<file path="config.mk">
export PLATFORM = ihp-sg13g2
export DESIGN_NAME = serial_alu32_flat
export DESIGN_NICKNAME = d
export VERILOG_FILES = /design/src/rtl/serial_alu32_if.sv /design/src/rtl/serial_alu32.sv /design/src/flat_wrapper.sv
export SDC_FILE = /design/constraint.sdc
export NUM_CORES = 1
export LEC_CHECK = 0
export BUFFER_PORTS_ARGS = -buffer_cell sg13g2_buf_2
export CAP_MARGIN = 20
export CORE_MARGIN = 17
export CORE_UTILIZATION = 52
export CTS_CLUSTER_SIZE = 5
export DETAILED_ROUTE_END_ITERATION = 10
export PLACE_DENSITY = 0.82
export SYNTH_ARGS = -nofsm -noshare
export SYNTH_HDL_FRONTEND = slang
export SYNTH_SLANG_ARGS = --single-unit
export TNS_END_PERCENT = 5
</file>
<file path="constraint.sdc">
create_clock -name clk -period 1.1 [get_ports clk]
set_input_delay 0 -clock clk [delete_from_list [all_inputs] [get_ports clk]]
set_output_delay 0 -clock clk [all_outputs]
set_load 0.05 [all_outputs]
</file>
<file path="src/rtl/serial_alu32_if.sv">
// serial_alu32_if: start/busy/done handshake and operand/result bus of the serial ALU
interface serial_alu32_if #(parameter int W = 32);
  logic         start;
  logic [W-1:0] a;
  logic [W-1:0] b;
  logic [2:0]   op;
  logic         busy;
  logic         done;
  logic [W-1:0] result;
  logic         cout;
  logic         v;
  logic         zero;
  modport master (output start, a, b, op, input busy, done, result, cout, v, zero);
  modport slave (input start, a, b, op, output busy, done, result, cout, v, zero);
endinterface

</file>
<file path="src/rtl/serial_alu32.sv">
// serial_alu32: bit-serial MIPS ALU, one operand bit per clock LSB first, start/busy/done handshake
module serial_alu32 #(
  parameter int W = 32
) (
  input logic           clk,
  input logic           rst,
  serial_alu32_if.slave bus
);
  localparam int CW = $clog2(W);
  typedef enum logic [1:0] {IDLE, RUN, DONE} state_t;
  state_t        state_q;
  logic [W-1:0]  a_q, b_q, acc_q, result_q;
  logic [2:0]    op_q;
  logic [CW-1:0] cnt_q;
  logic          c_q, busy_q, done_q, cout_q, v_q, zero_q;
  logic          inv, arith, bi, sum, c_d, r_bit, ovf, set, last;
  logic [W-1:0]  acc_d, result_d;
  always_comb begin
    inv      = op_q[2] & op_q[1];
    arith    = (op_q == 3'b010) | inv;
    bi       = b_q[0] ^ inv;
    sum      = a_q[0] ^ bi ^ c_q;
    c_d      = (a_q[0] & bi) | (a_q[0] & c_q) | (bi & c_q);
    r_bit    = op_q == 3'b000 ? a_q[0] & b_q[0] :
               op_q == 3'b001 ? a_q[0] | b_q[0] :
               arith ? sum : 1'b0;
    acc_d    = {r_bit, acc_q[W-1:1]};
    ovf      = c_q ^ c_d;
    set      = sum ^ ovf;
    result_d = op_q == 3'b111 ? {{(W-1){1'b0}}, set} : acc_d;
    last     = cnt_q == CW'(W - 1);
  end
  // Partial sums live in acc_q; result_q only changes on the MSB step.
  always_ff @(posedge clk) begin
    if (rst) begin
      state_q  <= IDLE;
      a_q      <= '0;
      b_q      <= '0;
      acc_q    <= '0;
      op_q     <= '0;
      cnt_q    <= '0;
      c_q      <= 1'b0;
      busy_q   <= 1'b0;
      done_q   <= 1'b0;
      result_q <= '0;
      cout_q   <= 1'b0;
      v_q      <= 1'b0;
      zero_q   <= 1'b1;
    end else begin
      case (state_q)
        IDLE, DONE: begin
          done_q <= 1'b0;
          if (bus.start) begin
            a_q     <= bus.a;
            b_q     <= bus.b;
            op_q    <= bus.op;
            c_q     <= bus.op[2] & bus.op[1];
            cnt_q   <= '0;
            acc_q   <= '0;
            busy_q  <= 1'b1;
            state_q <= RUN;
          end else begin
            state_q <= IDLE;
          end
        end
        RUN: begin
          a_q   <= a_q >> 1;
          b_q   <= b_q >> 1;
          c_q   <= c_d;
          acc_q <= acc_d;
          cnt_q <= cnt_q + CW'(1);
          if (last) begin
            state_q  <= DONE;
            busy_q   <= 1'b0;
            done_q   <= 1'b1;
            result_q <= result_d;
            cout_q   <= arith & ~op_q[0] ? c_d : 1'b0;
            v_q      <= arith & ~op_q[0] ? ovf : 1'b0;
            zero_q   <= result_d == '0;
          end
        end
        default: state_q <= IDLE;
      endcase
    end
  end
  assign bus.busy   = busy_q;
  assign bus.done   = done_q;
  assign bus.result = result_q;
  assign bus.cout   = cout_q;
  assign bus.v      = v_q;
  assign bus.zero   = zero_q;
endmodule

</file>
<file path="src/flat_wrapper.sv">
// flat-port wrapper written by rule: the top's interface ports become plain ports
module serial_alu32_flat 
#(
  parameter int W = 32
)
  (clk, rst, bus_start, bus_a, bus_b, bus_op, bus_busy, bus_done, bus_result, bus_cout, bus_v, bus_zero);
  serial_alu32_if #(.W(W)) bus_i ();
  input logic clk;
  input logic rst;
  input wire logic [$bits(bus_i.start)-1:0] bus_start;
  input wire logic [$bits(bus_i.a)-1:0] bus_a;
  input wire logic [$bits(bus_i.b)-1:0] bus_b;
  input wire logic [$bits(bus_i.op)-1:0] bus_op;
  output wire logic [$bits(bus_i.busy)-1:0] bus_busy;
  output wire logic [$bits(bus_i.done)-1:0] bus_done;
  output wire logic [$bits(bus_i.result)-1:0] bus_result;
  output wire logic [$bits(bus_i.cout)-1:0] bus_cout;
  output wire logic [$bits(bus_i.v)-1:0] bus_v;
  output wire logic [$bits(bus_i.zero)-1:0] bus_zero;
  assign bus_i.start = bus_start;
  assign bus_i.a = bus_a;
  assign bus_i.b = bus_b;
  assign bus_i.op = bus_op;
  assign bus_busy = bus_i.busy;
  assign bus_done = bus_i.done;
  assign bus_result = bus_i.result;
  assign bus_cout = bus_i.cout;
  assign bus_v = bus_i.v;
  assign bus_zero = bus_i.zero;
  serial_alu32 #(.W(W)) u_core (.clk(clk), .rst(rst), .bus(bus_i));
endmodule
</file>
Word-level counts from Yosys, hierarchy flattened
Index checks and enable logic that the tools add are counted.
- register bits after elaboration: 144
- bits of input ports: 70
- output and inout bits: 37
- word-level logic and storage cells: 73
- $add $sub $neg: 1
- equality and inequality tests: 8
- mux-type cells: 24
- bitwise logic cells: 17
- reduce and logical (&&, ||, !) cells: 10
- operator list (operator ; number):
    one-hot mux 32 bit (2 select lines) ; 3
    2-to-1 mux 32 bit ; 4
    logical NOT 32 bit ; 1
    2-to-1 mux 1 bit ; 10
    one-hot mux 5 bit (2 select lines) ; 1
    AND reduction 2 bit ; 4
    bitwise AND 1 bit ; 7
    one-hot mux 1 bit (2 select lines) ; 3
    adder 5 x 1 -> 5 bit (second input constant) ; 1
    == test 5 bit (second input constant) ; 1
    2-to-1 mux 5 bit ; 1
    XOR 1 bit ; 5
    OR 1 bit ; 4
    one-hot mux 2 bit (2 select lines) ; 1
    == test 3 x 1 -> 1 bit (second input constant) ; 1
    == test 3 x 2 -> 1 bit (second input constant) ; 1
    == test 3 bit (second input constant) ; 1
    logical NOT 3 bit ; 1
    AND reduction 3 bit ; 1
    == test 2 x 1 -> 1 bit (second input constant) ; 1
    == test 2 bit (second input constant) ; 1
    logical NOT 2 bit ; 1
    2-to-1 mux 2 bit ; 1
    != test 2 x 1 -> 1 bit (second input constant) ; 1
    4 further kinds ; 4

Logic depth before layout (Yosys ltp)
Gate-level depths: netlist of the first run.
- word-level depth: 9
- depth in mapped cells: 7
- depth with buffers taken out: 5

Worst setup path after synthesis of the first run
OpenSTA, ideal clock, no wires.
- kind: reg-to-reg
- from: register u_core.cnt_q[0]
- to: register u_core.result_q[25], in the netlist u_core.bus.result[25]
- setup time: 126 ps
- arrival: 905 ps
- required time: 974 ps
- slack: 69 ps
- stages on the path, launching flop included: 8
- buffers on the path: 2
- clock period less this slack: 1031 ps
- path through: dfrbpq_1 -> buf_8 -> and4_2 -> nand2_2 -> nor2_2 -> buf_8 -> nand3_1 -> a21oi_1
- word-level cells in the longest chain between the ends: 2
- ends and longest elaborated chain (element ; line ; text):
    from (decl) ; serial_alu32.sv:14 ; logic [CW-1:0] cnt_q;
    from (signal assigned) ; serial_alu32.sv:71 ; cnt_q <= cnt_q + CW'(1);
    == test 5 bit ; serial_alu32.sv:31 ; last = cnt_q == CW'(W - 1);
    AND reduction 2 bit (no line) ; n/a ;
    to (signal assigned) ; serial_alu32.sv:76 ; result_q <= result_d;
    to (decl) ; serial_alu32.sv:12 ; logic [W-1:0] a_q, b_q, acc_q, result_q;
Every way passes these cells.
A chain may end at the register's enable or synchronous reset.

Final worst setup path of the first run
- from: register u_core.state_q[0]
- to: register u_core.b_q[9]
- word-level cells in the longest chain between the ends: 4
- elaborated cells between the ends (all ways): 8
- those cells by class: eq/ne: 3; mux: 1; reduce/logical: 4
- ends and longest elaborated chain (element ; line ; text):
    from (decl) ; serial_alu32.sv:11 ; state_t state_q;
    from (signal assigned) ; serial_alu32.sv:36 ; state_q <= IDLE;
    from (signal assigned) ; serial_alu32.sv:61 ; state_q <= RUN;
    from (signal assigned) ; serial_alu32.sv:63 ; state_q <= IDLE;
    == test 2 bit / logical NOT 2 bit (equally long branches) ; serial_alu32.sv:50 ; case (state_q)
    OR reduction 2 bit ; serial_alu32.sv:50 ;
    != test 2 bit (no line) / nonzero test 2 bit (equally long branches) ; n/a ;
    AND reduction 2 bit (no line) ; n/a ;
    to (signal assigned) ; serial_alu32.sv:55 ; b_q <= bus.b;
    to (signal assigned) ; serial_alu32.sv:68 ; b_q <= b_q >> 1;
    to (decl) ; serial_alu32.sv:12 ;
Several ways; a longest one is shown, not always the timed one.

==> flow_summary.ini, run 1 <==
[outcome]
status = finished with violations
violations = fanout limit

[critical_path]
r2r-end = u_core.b_q[9]$_SDFFE_PP0P_
path_cells = nor2b_2 -> buf_4 -> buf_2 -> buf_4 -> nor2_1 -> nor3_1
reg2reg_from = u_core.state_q[0]$_SDFFE_PP0P_
endpoint = u_core.b_q[9]$_SDFFE_PP0P_
worstPathArrival_ns = 1.29
worstSetupStartpointType = flip-flop
startpoint = u_core.state_q[0]$_SDFFE_PP0P_
crit_buf_inv = 3
worst-r2r-setup-slack_ns = 0.03
cp.depth = 6
critPathMostFrequentCell = buf_4
path_class = flip-flop to flip-flop
cp_top_family = buffers and inverters
slowest_stage = dfrbpq_2
crit_path_end_kind = flip-flop
reg2regPathDepth = 6
worstPathMaxFanout = 8
cp.required_ns = 1.32
max_stage_delay_ns = 0.21

[pwr]
combPwrFrac_pct = 8.2
seq_power_share_pct = 49.9
p_leak_nw = 490
p_int_mw = 12.3
swShare_pct = 17.2
totalPowerFinal_mw = 14.9
irDropWorstVdd_mv = 17.0
power_density_nw_per_um2 = 825
clockPowerShare_pct = 41.8
switching_power_mw = 2.56

[layout]
layout.area.seq_um2 = 7010
fill_cells = 945
nets = 1212
fin_util_pct = 77.0
areaGrowthSynthToFinish_pct = 43.6
drive_gt1_share_pct = 19.0
multi_input_area_um2 = 4980
antenna_cells = 0

[timing]
timing.final.ws_setup_ns = 0.0293
min_period_ns = 1.07
clock_skew_ns = 0.00520
clock.fmax_mhz = 934
drv_slew = 0
tightest_slew_ns = 0.179
finalHoldViolations = 0
slew_headroom_pct = 92.9
min_period_over_period_pct = 97.3
rsz0062_at_grt = true
fanout_violations = 1
tns_ns = 0
setup_viol = 0

[floorplan]
fp.dieW_um = 189
die_height_um = 189
num_rows = 40
start_util_pct = 53.6
fp.coreArea_um2 = 23400
io_pins = 107
tap_cells = 0
die-area_um2 = 35900

[grt]
antenna_found_initial = 0
grt_pass1_vias = 6433
use_metal2_pct = 28.3
gr-usage-metal3_pct = 14.6
grtUsageTotal_pct = 10.4
metal4_usage_pct = 0.173
gr-total-overflow = 0
grt_pass1_wl_um = 43300
grt_start_max_net_pins = 17
grt.busiest_layer = Metal2

[cts]
cts_tree = done
cts.path.max_buffers = 3
cts_root_buffer = buf_8
clk_latency_ns = 0.37
cts_inserted_buffers = 49
clock_sinks = 143
cts_max_level = 5
path_clk_slew_ns = 0.03

[logic_synthesis]
synth_top_cell_area_share_pct = 55.8
synth_comb_area_leader = simple AND/OR/NAND/NOR gates
synth.distinct_cells = 30
synth.avg_cell_area_um2 = 17.6
synthCells = 716
synth_simple_gate_area_share_pct = 22.0
synth_common_cells = nor2_1 (172), dfrbpq_1 (143), nor3_1 (64)
synth_xor_area_share_pct = 0.462
ys_warn_count = 1
ys_seq_area_share_pct = 55.8
synth_top_area_cell = dfrbpq_1
ys_top_cells_by_area = dfrbpq_1 (56%), nor2_1 (9.9%), mux2_1 (9.0%), nor3_1 (4.6%), a21oi_1 (3.2%)
synth-compound-area-share_pct = 7.74
syn_area_um2 = 12600
synthMostInstantiatedCell = nor2_1
muxShareOfSynthArea_pct = 8.95
ys_seq_elements = 143
synth_ff_type = dfrbpq_1

[placed_design]
io_buffers = 106
dp_hpwl_um = 18200
routabilityCongestion = 0.486
place_ws_ns = -0.0609

[drt]
firstDrtPassIters = 5
dr_wl_metal3_um = 11100
vias_per_cell = 5.49
drt.antenna.violating_nets = 0
vias = 6343
wl_um = 27700
wl_metal4_um = 893
wire_per_inst_um = 24.0
wl_metal2_um = 15700
drtIter0Drc = 384
route.detailed.drc = 0

[run]
cap_viol_max_count = 0

[worst_hold_path]
hp-class = primary input to flip-flop
through the flow:
stage | instance area, µm² | hold WS [ns] | cells
global placement | 15100 | 0.189 | 1015
CTS | 17900 | 0.195 | 1151
global route | 18100 | 0.202 | 1155
finish | 18100 | 0.220 | 1155
detailed placement | 15100 | 0.188 | 1015
floorplan | 13600 | 0.106 | 858
how the worst min path moves through the flow:
stage / cells after the start / startpoint / slack (ns) / to
2_1_floorplan: 2 / bus_op[0] / 0.11 / u_core.op_q[0]$_SDFFE_PP0P_
3_3_place_gp: 3 / bus_op[1] / 0.19 / u_core.op_q[1]$_SDFFE_PP0P_
3_5_place_dp: 3 / bus_op[0] / 0.19 / u_core.op_q[0]$_SDFFE_PP0P_
4_1_cts: 3 / rst / 0.19 / u_core.a_q[15]$_SDFFE_PP0P_
5_1_grt: 4 / bus_op[2] / 0.20 / u_core.op_q[2]$_SDFFE_PP0P_
6_report: 4 / bus_b[31] / 0.22 / u_core.b_q[31]$_SDFFE_PP0P_
worst register-to-register path, stage delays in order, from the launching register on:
cell and delay [ns]:
dfrbpq_2 0.21, nor2b_2 0.14, buf_4 0.14, buf_2 0.13, buf_4 0.13, nor2_1 0.05
nor3_1 0.13
logic make-up after synthesis:
family,count (synthesis)
other,1
XOR/XNOR,4
flip-flops,143
multiplexers,62
AND/OR/NAND/NOR,341
AO/OA/AOI/OAI,97
buffers and inverters,68
power groups by stage:
stage	Clock (mW)	Combinational, mW	Sequential [mW]
5_1_grt	6.56	1.34	7.45
6_report	6.23	1.22	7.44
2_1_floorplan	0	0.685	7.46
4_1_cts	6.28	1.16	7.43
3_3_place_gp	0	0.966	7.48
3_5_place_dp	0	0.987	7.49
per-layer routing:
metal / vias to the layer above / share of wire [%]
Metal1: 3304 / -
Metal2: 2862 / 56
Metal3: 173 / 40
Metal4: 4 / 3.2
Metal5: - / 0.087
state kept, by name, summed over array words and instances, names as in the netlist, 2 cells and up:
register / count
u_core.cnt_q: 5
u_core.a_q: 32
u_core.state_q: 2
u_core.acc_q: 31
u_core.op_q: 3
u_core.b_q: 32
u_core.bus.result: 32
final cells by class:
| class | count | area share (%) |
|---|---|---|
| clock buffer | 49 | 8.33 |
| clock inverter | 15 | 0.452 |
| inverter | 4 | 0.121 |
| timing repair buffer | 297 | 18.9 |
| multi-input combinational | 504 | 27.6 |
| sequential | 143 | 38.8 |
| tie | 143 | 5.75 |
repair_timing:
action,CTS,global route
setup buffers,2,4
pin swaps,1,10
endpoints found under the hold margin,71,0
endpoints found under the setup margin,38,118
hold buffers,70,0
resized for setup,10,25
layout by cell type (no fill, tap or decap), types with 11 or more instances in the layout:
cell type      Yosys  routed
buf_16             0      16
mux2_1            62      62
nor2_1           172     171
dlygate4sd3_1      0      69
buf_1             32      70
tiehi              1     143
nand2_1           40      40
o21ai_1           11      11
buf_2             23     122
a21oi_1           45      45
buf_8              4      50
buf_4              5      18
nor3_1            64      64
a22oi_1           34      34
nand3_1           33      33
inv_1              4      19
dfrbpq_1         143     141
Note: power is estimated with default switching activity, not from simulation.
==> run 2, diff against run 1 <==
--- a/config.mk
+++ b/config.mk
@@ -11,7 +11,7 @@
 export CORE_UTILIZATION = 52
 export CTS_CLUSTER_SIZE = 5
 export DETAILED_ROUTE_END_ITERATION = 10
-export PLACE_DENSITY = 0.82
+export PLACE_DENSITY = 0.86
 export SYNTH_ARGS = -nofsm -noshare
 export SYNTH_HDL_FRONTEND = slang
 export SYNTH_SLANG_ARGS = --single-unit
==> flow_summary.ini, run 2 (same netlist as run 1, synthesis figures left out) <==
[critical_path]
cp.required_ns = 1.34
worstSetupStartpointType = flip-flop
worstPathMaxFanout = 8
worstPathArrival_ns = 1.33
worst-r2r-setup-slack_ns = 0.006
r2r-end = u_core.bus.result[25]$_SDFFE_PP0P_
crit_path_end_kind = flip-flop
reg2regPathDepth = 7
path_class = flip-flop to flip-flop
reg2reg_from = u_core.cnt_q[3]$_SDFFE_PP0P_

[drt]
firstDrtPassIters = 6
route.detailed.drc = 0
vias = 6527
drtIter0Drc = 479
wire_per_inst_um = 24.7
drt.antenna.violating_nets = 0
wl_um = 28500
vias_per_cell = 5.65
wl_metal4_um = 1450
dr_wl_metal3_um = 11300
wl_metal2_um = 15800

[worst_hold_path]
whs_endpoint = u_core.op_q[0]$_SDFFE_PP0P_
hp-class = primary input to flip-flop
min_from = bus_op[0]
hold_path_depth = 4

[timing]
drv_slew = 0
tightest_slew_ns = 0.189
finalHoldViolations = 0
rsz0062_at_grt = true
min_period_ns = 1.09
fin_hold_ws_ns = 0.203
fanout_violations = 1
tns_ns = 0
clock.fmax_mhz = 914
clock_skew_ns = 0.00661
slew_headroom_pct = 92.5
timing.final.ws_setup_ns = 0.00625
setup_viol = 0
min_period_over_period_pct = 99.4

[outcome]
violations = fanout limit
status = finished with violations

[grt]
gr-usage-metal3_pct = 15.0
antenna_found_initial = 0
use_metal2_pct = 28.4
grtUsageTotal_pct = 10.6
gr-total-overflow = 0
grt_start_max_net_pins = 17
metal4_usage_pct = 0.756
grt.busiest_layer = Metal2
grt_pass1_vias = 6599
grt_pass1_wl_um = 44500

[layout]
final_cell_area_um2 = 18000
antenna_cells = 0
drive_gt1_share_pct = 20.0
final_common_cell = nor2_1
nets = 1213
layout_common_cells = nor2_1 (171), tiehi (143), dfrbpq_1 (140), buf_2 (134), dlygate4sd3_1 (69)
areaGrowthSynthToFinish_pct = 43.6

[cts]
cts_max_level = 5
cts.path.max_buffers = 3
clk_latency_ns = 0.37
cts_tree = done
clock_sinks = 143
cts_root_buffer = buf_8
cts_inserted_buffers = 49
path_clk_slew_ns = 0.03

[floorplan]
tap_cells = 0
die_height_um = 189
io_pins = 107
die-area_um2 = 35900
fp.coreArea_um2 = 23400
num_rows = 40
fp.dieW_um = 189
start_util_pct = 53.6

[pwr]
p_leak_nw = 502
totalPowerFinal_mw = 14.9
irDropWorstVdd_mv = 52.2
power_density_nw_per_um2 = 828

[placed_design]
place_area_um2 = 15000
routabilityCongestion = 0.491
place_ws_ns = -0.0711
io_buffers = 106
dp_hpwl_um = 18300

[run]
cap_viol_max_count = 0
run 2: cell count changes in the layout (fill, tap and decap cells not counted), moves of 2 or more:
cell,delta
buf_2,+12
buf_8,-5
nor3_1,-5
nor3_2,+5
buf_1,-4
buf_4,-2
run 2: through the flow:
step           cells  utilization (%)
2_1_floorplan    858                -
3_3_place_gp    1015             64.1
5_1_grt         1156             77.0
3_5_place_dp    1015             64.1
4_1_cts         1148             75.8
6_report        1156             77.0
run 2: how the worst max path moves through the flow:
stage	end	startpoint
floorplan	u_core.bus.result[25]$_SDFFE_PP0P_	u_core.cnt_q[0]$_SDFFE_PP0P_
global placement	u_core.a_q[6]$_SDFFE_PP0P_	u_core.state_q[0]$_SDFFE_PP0P_
finish	u_core.bus.result[25]$_SDFFE_PP0P_	u_core.cnt_q[3]$_SDFFE_PP0P_
global route	u_core.bus.result[23]$_SDFFE_PP0P_	u_core.cnt_q[3]$_SDFFE_PP0P_
CTS	u_core.a_q[23]$_SDFFE_PP0P_	u_core.state_q[0]$_SDFFE_PP0P_
detailed placement	u_core.acc_q[3]$_SDFFE_PP0P_	u_core.state_q[0]$_SDFFE_PP0P_
run 2: power by group:
group / switching, mW / internal (mW)
Sequential: 0.0934 / 7.34
Combinational: 0.598 / 0.631
Clock: 1.93 / 4.35
Total: 2.62 / 12.3
run 2: final cells by class:
class	instances	area, µm²
clock inverter	15	81.6
sequential	143	7010
clock buffer	49	1500
timing repair buffer	298	3380
fill	882	5390
inverter	4	21.8
multi-input combinational	504	5010
tie	143	1040
run 2: worst max-delay path, cell delays in order (launching register included):
cell and delay, ns:
dfrbpq_1 0.18, and4_2 0.21, nand2_2 0.07, nor2_2 0.11, buf_8 0.12, buf_16 0.07, nand3_1 0.10, a21oi_1 0.10
run 2: repair_timing:
action	CTS	global route
hold endpoints to repair	77	0
resized for setup	11	39
setup buffers	0	8
pin swaps	0	25
endpoints found under the setup margin	47	129
hold buffers	69	0
run 2: routing by layer:
metal | share of wire, % | vias to the layer above
Metal1 | - | 3302
Metal2 | 55 | 2999
Metal3 | 40 | 224
Metal4 | 5.1 | 2
Metal5 | 0.018 | -
==> run 3, diff against run 2 <==
==> constraint.sdc (replaced) <==
create_clock -name clk -period 1.1 [get_ports clk]
set_input_delay 0.11 -clock clk [delete_from_list [all_inputs] [get_ports clk]]
set_output_delay 0.11 -clock clk [all_outputs]
set_load 0.05 [all_outputs]
==> flow_summary.ini, run 3 (same netlist as run 1, synthesis figures left out) <==
[outcome]
status = finished with violations
violations = fanout limit

[cts]
cts_max_level = 5
clk_latency_ns = 0.37
cts_tree = done
cts.path.max_buffers = 3
cts_root_buffer = buf_8
path_clk_slew_ns = 0.03
clock_sinks = 143
cts_inserted_buffers = 49

[pwr]
seq_power_share_pct = 50.6
totalPowerFinal_mw = 14.7
combPwrFrac_pct = 7.1
clockPowerShare_pct = 42.4
power_density_nw_per_um2 = 868
p_leak_nw = 528
p_int_mw = 12.2
irDropWorstVdd_mv = 28.9
swShare_pct = 17.2
switching_power_mw = 2.52

[timing]
clock.fmax_mhz = 913
setup_viol = 0
min_period_over_period_pct = 99.6
drv_slew = 0
fanout_violations = 1
finalHoldViolations = 0
tns_ns = 0
timing.final.ws_setup_ns = 0.00466
rsz0062_at_grt = true
clock_skew_ns = 0.00532
min_period_ns = 1.10
tightest_slew_ns = 0.192
slew_headroom_pct = 92.3

[layout]
fill_cells = 1049
multi_input_area_um2 = 4960
final_cell_area_um2 = 17000
areaGrowthSynthToFinish_pct = 34.9
drive_gt1_share_pct = 20.5
antenna_cells = 0
stdcell_count = 1095
layout_common_cells = nor2_1 (171), tiehi (143), dfrbpq_1 (140), buf_2 (137), buf_1 (69)
nets = 1152
layout.area.seq_um2 = 7010
final_common_cell = nor2_1

[run]
cap_viol_max_count = 0

[critical_path]
path_cells = and4_2 -> nand2_2 -> nor2_2 -> buf_8 -> buf_2 -> nand3_1 -> a21oi_1
startpoint = u_core.cnt_q[2]$_SDFFE_PP0P_
worst-r2r-setup-slack_ns = 0.005
slowest_stage = and4_2
crit_path_end_kind = flip-flop
max_stage_delay_ns = 0.21
worstSetupStartpointType = flip-flop
worstPathArrival_ns = 1.32
r2r-end = u_core.bus.result[1]$_SDFFE_PP0P_
worstPathMaxFanout = 5
endpoint = u_core.bus.result[1]$_SDFFE_PP0P_
path_class = flip-flop to flip-flop
reg2regPathDepth = 7
reg2reg_from = u_core.cnt_q[2]$_SDFFE_PP0P_
cp.required_ns = 1.33

[placed_design]
dp_hpwl_um = 18700
place_ws_ns = -0.0837
place_area_um2 = 15000
dp_cells = 1017
io_buffers = 106
routabilityCongestion = 0.490

[floorplan]
die-area_um2 = 35900
die_height_um = 189
fp.dieW_um = 189
tap_cells = 0
io_pins = 107
num_rows = 40
start_util_pct = 53.6
fp.coreArea_um2 = 23400

[drt]
vias_per_cell = 5.50
drt.antenna.violating_nets = 0
vias = 6027
route.detailed.drc = 0
wire_per_inst_um = 23.5
wl_um = 25800
drtIter0Drc = 310
firstDrtPassIters = 4

[grt]
gr-total-overflow = 0
antenna_found_initial = 0
grtUsageTotal_pct = 9.51
grt_start_max_net_pins = 17
grt_pass1_vias = 6175
grt_pass1_wl_um = 40100

[worst_hold_path]
min_from = bus_a[25]
hp-class = primary input to flip-flop
run 3: critical path: cells and delay by family (launching register included):
| family | cells | cell delay [ns] |
|---|---|---|
| buffers and inverters | 2 | 0.18 |
| flip-flops | 1 | 0.18 |
| AND/OR/NAND/NOR | 4 | 0.48 |
| AO/OA/AOI/OAI | 1 | 0.11 |
run 3: layout make-up:
type                            count  share of cell area, %
Clock buffer                       49                   8.87
Clock inverter                     15                  0.482
Inverter                            4                  0.128
Multi-Input combinational cell    504                   29.3
Sequential cell                   143                   41.4
Tie cell                          143                   6.12
Timing Repair Buffer              237                   13.8
run 3: power groups by stage:
stage,clock (mW),combinational (mW),sequential [mW]
2_1_floorplan,0,0.685,7.46
3_3_place_gp,0,0.940,7.48
3_5_place_dp,0,0.969,7.49
4_1_cts,6.27,1.00,7.44
5_1_grt,6.55,1.15,7.45
6_report,6.23,1.04,7.44
run 3: repair_timing:
action / in CTS / in global routing
endpoints found under the hold margin: 10 / 0
setup endpoints to repair: 86 / 102
hold buffers: 6 / 0
setup buffers: 1 / 7
resized for setup: 14 / 22
pin swaps: 1 / 18
run 3: layer usage:
metal   part of all wire [%]  wire length [µm]  track usage (%)  vias up
Metal5                 0.085                22                0        -
Metal1                     -                 -                -     3188
Metal2                    55             14200             24.5     2699
Metal3                    43             11000             14.6      138
Metal4                   2.2               563                0        2
run 3: how the worst min path moves through the flow:
stage	to	slack, ns	cells past startpoint
2_1_floorplan	u_core.op_q[0]$_SDFFE_PP0P_	0.22	2
3_3_place_gp	u_core.bus.result[27]$_SDFFE_PP0P_	0.28	2
3_5_place_dp	u_core.bus.result[5]$_SDFFE_PP0P_	0.29	2
4_1_cts	u_core.a_q[25]$_SDFFE_PP0P_	0.01	4
5_1_grt	u_core.b_q[5]$_SDFFE_PP0P_	0.01	4
6_report	u_core.a_q[25]$_SDFFE_PP0P_	0.03	4
run 3: stage by stage:
stage               util [%]  hold WS (ns)
finish                  72.3        0.0302
floorplan                  -         0.216
global route            72.3        0.0117
CTS                     71.6        0.0111
detailed placement      64.1         0.289
global placement        64.1         0.282
